### config.mk
export PLATFORM = asap7
export DESIGN_NAME = line_mem_arbiter
export DESIGN_NICKNAME = d
export VERILOG_FILES = /design/src/rtl/line_mem_arbiter_pkg.sv /design/src/rtl/line_mem_arbiter_burst_line_buffer.sv /design/src/rtl/line_mem_arbiter.sv
export SDC_FILE = /design/constraint.sdc
export NUM_CORES = 1
export LEC_CHECK = 0
export BUFFER_PORTS_ARGS = -buffer_cell BUFx4_ASAP7_75t_R
export CORE_AREA = 2 2 32.4 32.6
export CORNER = BC
export CTS_BUF_LIST = BUFx4_ASAP7_75t_R
export DETAILED_ROUTE_END_ITERATION = 12
export DIE_AREA = 0 0 34.4 34.6
export GPL_ROUTABILITY_DRIVEN = 0
export PLACE_DENSITY = 0.59
export SLEW_MARGIN = 5
export SYNTH_ARGS = -nofsm -noshare
export SYNTH_HDL_FRONTEND = slang
export SYNTH_HIERARCHICAL = 1
export SYNTH_MINIMUM_KEEP_SIZE = 0
export SYNTH_SLANG_ARGS = --single-unit
### constraint.sdc
# times in ps, capacitances in fF
create_clock -name clk -period 640 [get_ports clk]
set_input_delay 32 -clock clk [delete_from_list [all_inputs] [get_ports clk]]
set_output_delay 32 -clock clk [all_outputs]
set_load 1 [all_outputs]
### src/rtl/line_mem_arbiter_pkg.sv
// line_mem_arbiter_pkg: shared FSM/port enums and beat geometry for the line memory arbiter
package line_mem_arbiter_pkg;
  localparam int BEATS = 4;
  localparam int BEAT_IDX_BITS = $clog2(BEATS);
  typedef enum logic [2:0] {IDLE, I_READ, D_READ, D_WRITE, DONE} arb_state_t;
  typedef enum logic {ARB_ICACHE, ARB_DCACHE} arb_port_t;
endpackage

### src/rtl/line_mem_arbiter_burst_line_buffer.sv
// burst_line_buffer: line register + beat counter; loads a whole line, captures/serves one beat per ack (clk, rst, load/line_in, ack/capture/beat_in -> line, beat_out, done)
module burst_line_buffer
  import line_mem_arbiter_pkg::*;
#(
  parameter int LINE_BITS = 256,
  parameter int BEAT_BITS = 64
) (
  input  logic                 clk,
  input  logic                 rst,
  input  logic                 load,
  input  logic [LINE_BITS-1:0] line_in,
  input  logic                 ack,
  input  logic                 capture,
  input  logic [BEAT_BITS-1:0] beat_in,
  output logic [LINE_BITS-1:0] line,
  output logic [BEAT_BITS-1:0] beat_out,
  output logic                 done
);
  logic [BEAT_IDX_BITS-1:0] beat;
  always_ff @(posedge clk or posedge rst)
    if (rst) begin
      beat <= '0;
      line <= '0;
    end else begin
      if (load) line <= line_in;
      if (ack) beat <= beat + 1'b1;
      if (ack && capture) line[beat*BEAT_BITS +: BEAT_BITS] <= beat_in;
    end
  assign beat_out = line[beat*BEAT_BITS +: BEAT_BITS];
  assign done = ack && beat == BEAT_IDX_BITS'(BEATS - 1);
endmodule

### src/rtl/line_mem_arbiter.sv
// line_mem_arbiter: arbitrates icache/dcache line fills and writebacks onto one 4-beat burst memory port
// Ports: clk, rst (async active-high); i_pmem_* icache side; d_pmem_* dcache side; pmem_* burst memory side.
// Optional macro ARB_ROUND_ROBIN_EN: simultaneous requests go to the port not served last; otherwise dcache wins.
module line_mem_arbiter
  import line_mem_arbiter_pkg::*;
#(
  parameter int LINE_BITS = 256,
  parameter int BEAT_BITS = 64,
  parameter int ADDR_BITS = 32
) (
  input  logic                 clk,
  input  logic                 rst,
  input  logic                 i_pmem_read,
  input  logic [ADDR_BITS-1:0] i_pmem_address,
  output logic [LINE_BITS-1:0] i_pmem_rdata,
  output logic                 i_pmem_resp,
  input  logic                 d_pmem_read,
  input  logic                 d_pmem_write,
  input  logic [ADDR_BITS-1:0] d_pmem_address,
  input  logic [LINE_BITS-1:0] d_pmem_wdata,
  output logic [LINE_BITS-1:0] d_pmem_rdata,
  output logic                 d_pmem_resp,
  output logic                 pmem_read,
  output logic                 pmem_write,
  output logic [ADDR_BITS-1:0] pmem_address,
  output logic [BEAT_BITS-1:0] pmem_wdata,
  input  logic [BEAT_BITS-1:0] pmem_rdata,
  input  logic                 pmem_resp
);
  arb_state_t state, state_next;
  arb_port_t owner;
  logic [ADDR_BITS-1:0] addr;
  logic [LINE_BITS-1:0] line;
  logic d_req, grant_d, grant, done;
  assign d_req = d_pmem_read | d_pmem_write;
`ifdef ARB_ROUND_ROBIN_EN
  arb_port_t last;
  always_ff @(posedge clk or posedge rst)
    if (rst) last <= ARB_DCACHE;
    else if (state == DONE) last <= owner;
  // icache overtakes a contending dcache only when dcache had the previous turn
  assign grant_d = d_req && !(i_pmem_read && last == ARB_DCACHE);
`else
  assign grant_d = d_req;
`endif
  assign grant = state == IDLE && (grant_d || i_pmem_read);
  always_ff @(posedge clk or posedge rst)
    if (rst) state <= IDLE;
    else state <= state_next;
  // a simultaneous read+write from dcache is served as the write
  always_comb
    state_next = state == IDLE ? (grant_d ? (d_pmem_write ? D_WRITE : D_READ) : i_pmem_read ? I_READ : IDLE)
               : state == DONE ? IDLE
               : done ? DONE : state;
  always_ff @(posedge clk or posedge rst)
    if (rst) begin
      addr <= '0;
      owner <= ARB_DCACHE;
    end else if (grant) begin
      addr <= grant_d ? d_pmem_address : i_pmem_address;
      owner <= grant_d ? ARB_DCACHE : ARB_ICACHE;
    end
  always_comb begin
    pmem_read = state == I_READ || state == D_READ;
    pmem_write = state == D_WRITE;
    i_pmem_resp = state == DONE && owner == ARB_ICACHE;
    d_pmem_resp = state == DONE && owner == ARB_DCACHE;
  end
  assign pmem_address = addr;
  assign i_pmem_rdata = line;
  assign d_pmem_rdata = line;
  burst_line_buffer #(.LINE_BITS(LINE_BITS), .BEAT_BITS(BEAT_BITS)) u_buf (
    .clk(clk),
    .rst(rst),
    .load(grant && grant_d && d_pmem_write),
    .line_in(d_pmem_wdata),
    .ack(pmem_resp && (pmem_read || pmem_write)),
    .capture(pmem_read),
    .beat_in(pmem_rdata),
    .line(line),
    .beat_out(pmem_wdata),
    .done(done)
  );
endmodule
==> flow_metrics.env, run 1 <==
export IMPL_status="complete, but fails checks"
export IMPL_violations="slew limit"
export IMPL_postRouteWirelength_um=14000
export IMPL_wl_m3_um=6120
export IMPL_yosysWarnings=33
export IMPL_holdWs_ps=7.60
export IMPL_synthAdderAreaFrac_pct=0
export IMPL_synthXorXnorAreaFrac_pct=0.106
export IMPL_hold_violations=0
export IMPL_slew_violations=37
export IMPL_grt_pass1_wl_um=19400
export IMPL_cp_arrival_ps=486
export IMPL_post_route_drc_count=0
export IMPL_period_share_pct=80.9
export IMPL_ys_ff_latch=294
export IMPL_io_pins=1002
export IMPL_yosysUniqueCellTypes=27
export IMPL_die_h_um=34.6
export IMPL_hold_path_class="input pin to flop"
export IMPL_netlist_area_um2=302
export IMPL_clk_pin_slew_ps=14
export IMPL_cts_tree="done"
export IMPL_htree_levels=2
export IMPL_p_int_w=0.00453
export IMPL_m4_length_um=2160
export IMPL_drt_iter0_drc=722
export IMPL_die_x_um=34.4
export IMPL_start_util_pct=32.9
export IMPL_clk_latency_ps=78
export IMPL_coreArea_um2=918
export IMPL_final_cells=4522
export IMPL_ys_seq_area_share_pct=36.9
export IMPL_final_net_count=4585
export IMPL_gr_usage_all_layers_pct=13.5
export IMPL_dieArea_um2=1190
export IMPL_crit_fanout=84
export IMPL_worstPathCellList="INVx3, BUFx6f, OA211x2, AO21x1, BUFx4"
export IMPL_synth_top_area_cell="DFFASRHQNx1"
export IMPL_clkPwrFrac_pct=8.6
export IMPL_fin_skew_ps=5.71
export IMPL_slew_limit_headroom_pct=-8.83
export IMPL_fin_tns_setup_ps=0
export IMPL_grt_setup_unrepaired="false"
export IMPL_synth_top_area_share_pct=36.9
export IMPL_synth_area_leaders="DFFASRHQNx1 (37%), OA21x2 (11%), AO21x1 (10%)"
export IMPL_cts_made_buffers=56
export IMPL_ant_nets=0
export IMPL_area_delta_synth_final_pct=50.2
export IMPL_utilization_pct=49.5
export IMPL_tightest_slew_ps=348
export IMPL_layout_common_cells="BUFx4 (1088), BUFx2 (722), AO21x1 (356)"
export IMPL_cp_required_ps=608
export IMPL_leakage_nw=250
export IMPL_numPortBuffers=1001
export IMPL_switching_share_pct=37.2
export IMPL_finalSetupViolCount=0
export IMPL_layout_setup_ws_ps=122
export IMPL_n_antenna_cell=0
export IMPL_crit_path_end_kind="output port"
export IMPL_power_switching_w=0.00268
export IMPL_dpl_worst_slack_ps=237
export IMPL_wl_m2_um=4790
export IMPL_seqPwrFrac_pct=22.7
export IMPL_vias=31600
export IMPL_grt_remaining_overflow=0
export IMPL_cts_repair_resize_count=0
export IMPL_first_pass_iters=4
export IMPL_routedWlPerCell_um=3.11
export IMPL_vias_per_cell=7.00
export IMPL_fmax_mhz=1930
export IMPL_cts_sinks=294
export IMPL_synthCells=2565
export IMPL_ir_drop_uv=3810
export IMPL_period_needed_ps=518
export IMPL_avgSynthCellArea_um2=0.118
export IMPL_final_common_cell="BUFx4"
export IMPL_p_per_area_nw_per_um2=15900
export IMPL_crit_type="flop to output port"
export IMPL_cp_start_kind="flop"
export IMPL_clock_path_buffers=3
export IMPL_max_stage_delay_ps=97
export IMPL_cpMaxStageDelayCell="DFFASRHQNx1"
export IMPL_grt_max_degree=101
export IMPL_comb_power_share_pct=68.7
export IMPL_yosys_area_share_simple_pct=22.7
export IMPL_rows=112
export IMPL_drv_cap=0
export IMPL_synth_comb_area_leader="compound AO/OA/AOI/OAI gates"
export IMPL_root_buffer="BUFx4"
export IMPL_grt_pass1_vias=27900
export IMPL_dpl_hpwl_um=10500
export IMPL_dp_cells=3696
export IMPL_drive_gt1_share_pct=54.7
export IMPL_cts_setup_buffers=0
export IMPL_synth_compound_area_share_pct=23.7
[critical path: cells and delay by family, from the launching register on]
kind	cells	cell delay, ps
AOI/OAI and AO/OA	2	103
buffers and inverters	3	114
DFF	1	97
[power groups by stage]
| stage | Combinational (W) | Sequential, W | Clock (W) |
|---|---|---|---|
| floorplan | 0.00307 | 0.00159 | 0 |
| global placement | 0.00465 | 0.00164 | 0 |
| detailed placement | 0.00465 | 0.00164 | 0 |
| finish | 0.00496 | 0.00163 | 0.000619 |
| global route | 0.00514 | 0.00165 | 0.000650 |
| CTS | 0.00494 | 0.00163 | 0.000621 |
[cell families (layout without fill, tap and decap cells)]
group | count (synthesis) | in the layout
compound gates | 743 | 743
xor+xnor | 2 | 2
buf+inv | 765 | 2149
flops | 294 | 294
other cells | 2 | 294
simple gates | 759 | 759
[metal layers]
metal  global-route usage (%)  vias up
M7                          0        -
M4                       7.36      662
M2                       28.8    16900
M5                       5.13        6
M6                          0        6
M1                          -    11200
M3                       25.2     2845
[per-stage QoR]
step	cell area (um^2)	power [W]
after detailed placement	391	0.00629
after global routing	454	0.00745
after floorplan	315	0.00466
after CTS	454	0.00719
final	454	0.00721
after global placement	391	0.00629
[flip-flops by register name (all words and copies together), names as in the netlist]
register,cells
state,3
pmem_address,32
u_buf/beat,2
u_buf/line,256
owner,1
[repair_timing]
item,in CTS,in global routing
hold buffers,718,4
endpoints found under the setup margin,0,0
endpoints found under the hold margin,388,4
[layout make-up]
cell class | count | area, um^2
flip-flops and latches | 294 | 111
fillers | 5160 | 464
well taps | 281 | 8.19
clock inverters | 17 | 1.06
clock buffers | 87 | 8.88
inverters | 295 | 13.0
tie cells | 294 | 12.9
repair buffers | 1750 | 158
multi-input cells | 1504 | 141
[path summary, 6_finish.rpt]
kind	from	end	slack [ps]	cells after the start
setup / recovery	u_buf/beat[1]	pmem_wdata[42]	122	5
max in group asynchronous	rst	u_buf/line[34]	468	5
hold reg to reg	pmem_address[27]	pmem_address[27]	57	3
setup reg to reg	state[1]	u_buf/line[4]	189	7
hold / removal	pmem_rdata[36]	u_buf/line[164]	8	4
min in group asynchronous	rst	u_buf/line[57]	11	4
[synthesized netlist by cell type, drive strengths merged]
| cell | n |
|---|---|
| AND4 | 4 |
| OR4 | 128 |
| AND3 | 3 |
| OA211 | 64 |
| BUF | 470 |
| INV | 295 |
| OR2 | 2 |
| NAND2 | 67 |
| AND2 | 66 |
| DFFASRHQN | 294 |
| AOI21 | 2 |
| XOR2 | 1 |
| OA21 | 321 |
| XNOR2 | 1 |
| NOR2 | 325 |
| TIEHI | 2 |
| OR3 | 163 |
| NOR3 | 1 |
| AO21 | 356 |
(Power assumes the default switching activity.)
==> inputs of run 2 (changes only) <==
==> constraint.sdc (replaced) <==
# times in ps, capacitances in fF
create_clock -name clk -period 534 [get_ports clk]
set_input_delay 26.7 -clock clk [delete_from_list [all_inputs] [get_ports clk]]
set_output_delay 26.7 -clock clk [all_outputs]
set_load 1 [all_outputs]
==> run 2 against run 1 <==
Against the previous run:
- the run still ends with slew limit unresolved
- global-route usage increased by 0.15 points
- hold slack got worse by 0.40 ps
- largest cell class unchanged
- sequential power increased by 20%
- critical path type unchanged
- via count increased by 3.3%
- sequential cell count unchanged
- register-to-register slack got worse by 50 ps
- combinational power increased by 24%
==> flow_metrics.env, run 2 (synthesis gave the netlist of run 1 again) <==
export IMPL_status="complete, but fails checks"
export IMPL_violations="slew limit"
export IMPL_fmax_mhz=2260
export IMPL_dpl_hpwl_um=10600
export IMPL_slew_limit_headroom_pct=-3.37
export IMPL_worstHoldPathCells=5
export IMPL_hold_path_class="input pin to flop"
export IMPL_ant_nets=0
export IMPL_cp_start_kind="flop"
export IMPL_final_net_count=4726
export IMPL_hold_violations=0
export IMPL_cts_tree="done"
export IMPL_tightest_slew_ps=331
export IMPL_drt_iter0_drc=649
export IMPL_finalSetupViolCount=0
export IMPL_fin_skew_ps=5.81
export IMPL_vias=32700
export IMPL_cts_sinks=294
export IMPL_io_pins=1002
export IMPL_crit_type="flop to output port"
export IMPL_postRouteWirelength_um=14300
export IMPL_gr_usage_all_layers_pct=13.6
export IMPL_htree_levels=2
export IMPL_first_pass_iters=4
export IMPL_fillers=5210
export IMPL_grt_setup_unrepaired="false"
export IMPL_leakage_nw=256
export IMPL_regToRegStartpoint="state[1]"
export IMPL_layout_common_cells="BUFx4 (1080), BUFx2 (855), AO21x1 (356)"
export IMPL_grt_max_degree=116
export IMPL_period_needed_ps=442
export IMPL_p_per_area_nw_per_um2=19000
export IMPL_coreArea_um2=918
export IMPL_drive_gt1_share_pct=56.1
export IMPL_area_delta_synth_final_pct=53.5
export IMPL_root_buffer="BUFx4"
export IMPL_cp_arrival_ps=415
export IMPL_cts_setup_buffers=0
export IMPL_drv_cap=0
export IMPL_ir_drop_uv=4980
export IMPL_slew_violations=23
export IMPL_regToRegEndpoint="u_buf/line[148]"
export IMPL_die_h_um=34.6
export IMPL_clk_pin_slew_ps=14
export IMPL_rows=112
export IMPL_wl_m3_um=6380
export IMPL_post_route_drc_count=0
export IMPL_regMostFlops="u_buf/line"
export IMPL_die_x_um=34.4
export IMPL_min_delay_start="d_pmem_wdata[131]"
export IMPL_m4_length_um=2170
export IMPL_hold_buffers=761
export IMPL_vias_per_cell=7.02
export IMPL_numPortBuffers=1001
export IMPL_dieArea_um2=1190
export IMPL_grt_remaining_overflow=0
export IMPL_grt_pass1_wl_um=19600
export IMPL_cts_made_buffers=55
export IMPL_n_antenna_cell=0
export IMPL_crit_path_end_kind="output port"
export IMPL_holdPathEnd="u_buf/line[131]"
export IMPL_period_share_pct=82.7
export IMPL_start_util_pct=32.9
export IMPL_ff2ff_setup_slack_ps=139
export IMPL_clock_path_buffers=3
export IMPL_largest_reg_flops=256
export IMPL_routedWlPerCell_um=3.07
export IMPL_cts_repair_resize_count=0
export IMPL_wl_m2_um=4810
export IMPL_reg2reg_depth=8
export IMPL_grt_pass1_vias=28500
export IMPL_final_common_cell="BUFx4"
export IMPL_crit_fanout=89
export IMPL_cp_required_ps=507
export IMPL_utilization_pct=50.5
export IMPL_fin_tns_setup_ps=0
export IMPL_clk_latency_ps=78
[run 2: cell count changes in the layout (fill, tap and decap cells not counted), sizes merged]
cell  change
BUF     +134
INV       -5
[run 2: layer usage]
layer  GRT usage (%)  share of wire, %
M7                 0                 0
M6                 0                 0
M5              5.02               6.4
M4              7.75                15
M3              25.9                45
M2              28.4                34
[run 2: how the worst max path moves through the flow]
| stage | cells after the start | slack (ps) | to | start |
|---|---|---|---|---|
| CTS | 6 | 126 | pmem_wdata[28] | u_buf/beat[0] |
| floorplan | 1 | 16 | u_buf/beat[0] | rst |
| detailed placement | 6 | 209 | u_buf/line[46] | state[0] |
| global placement | 6 | 214 | u_buf/line[46] | state[0] |
| global route | 5 | 94 | pmem_wdata[49] | u_buf/beat[0] |
| finish | 5 | 92 | pmem_wdata[47] | u_buf/beat[0] |
[run 2: cell type report]
cell class / count / area (um^2) / area share, %
clock buffer: 79 / 8.06 / 1.74
clock inverter: 12 / 0.700 / 0.151
inverter: 295 / 13.0 / 2.80
multi-input combinational: 1504 / 141 / 30.4
sequential: 294 / 111 / 24.0
tap: 281 / 8.19 / 1.77
tie: 294 / 12.9 / 2.77
timing repair buffer: 1892 / 169 / 36.4
[run 2: through the flow]
| stage | cells | setup WS, ps | cell area (um^2) | hold WS, ps | total power [W] |
|---|---|---|---|---|---|
| after CTS | 4556 | 126 | 457 | -24.5 | 0.00877 |
| after global routing | 4651 | 93.6 | 464 | -0.0253 | 0.00910 |
| after detailed placement | 3704 | 209 | 392 | 50.8 | 0.00756 |
| after floorplan | 2857 | 16.1 | 315 | 31.6 | 0.00559 |
| final | 4651 | 92.3 | 464 | 7.20 | 0.00881 |
| after global placement | 3704 | 214 | 392 | 50.7 | 0.00755 |
[run 2: critical path, cell delays in order, from the launching register on]
cell and delay [ps]:
DFFASRHQNx1 61, BUFx3 36, BUFx6f 30, OA211x2 69, AO21x1 17, BUFx4 19
[run 2: power breakdown]
group | switching [W] | total (W) | internal (W)
sequential | 0.000443 | 0.00196 | 0.00152
combinational | 0.00249 | 0.00617 | 0.00367
clock | 0.000335 | 0.000690 | 0.000355
total | 0.00327 | 0.00881 | 0.00554
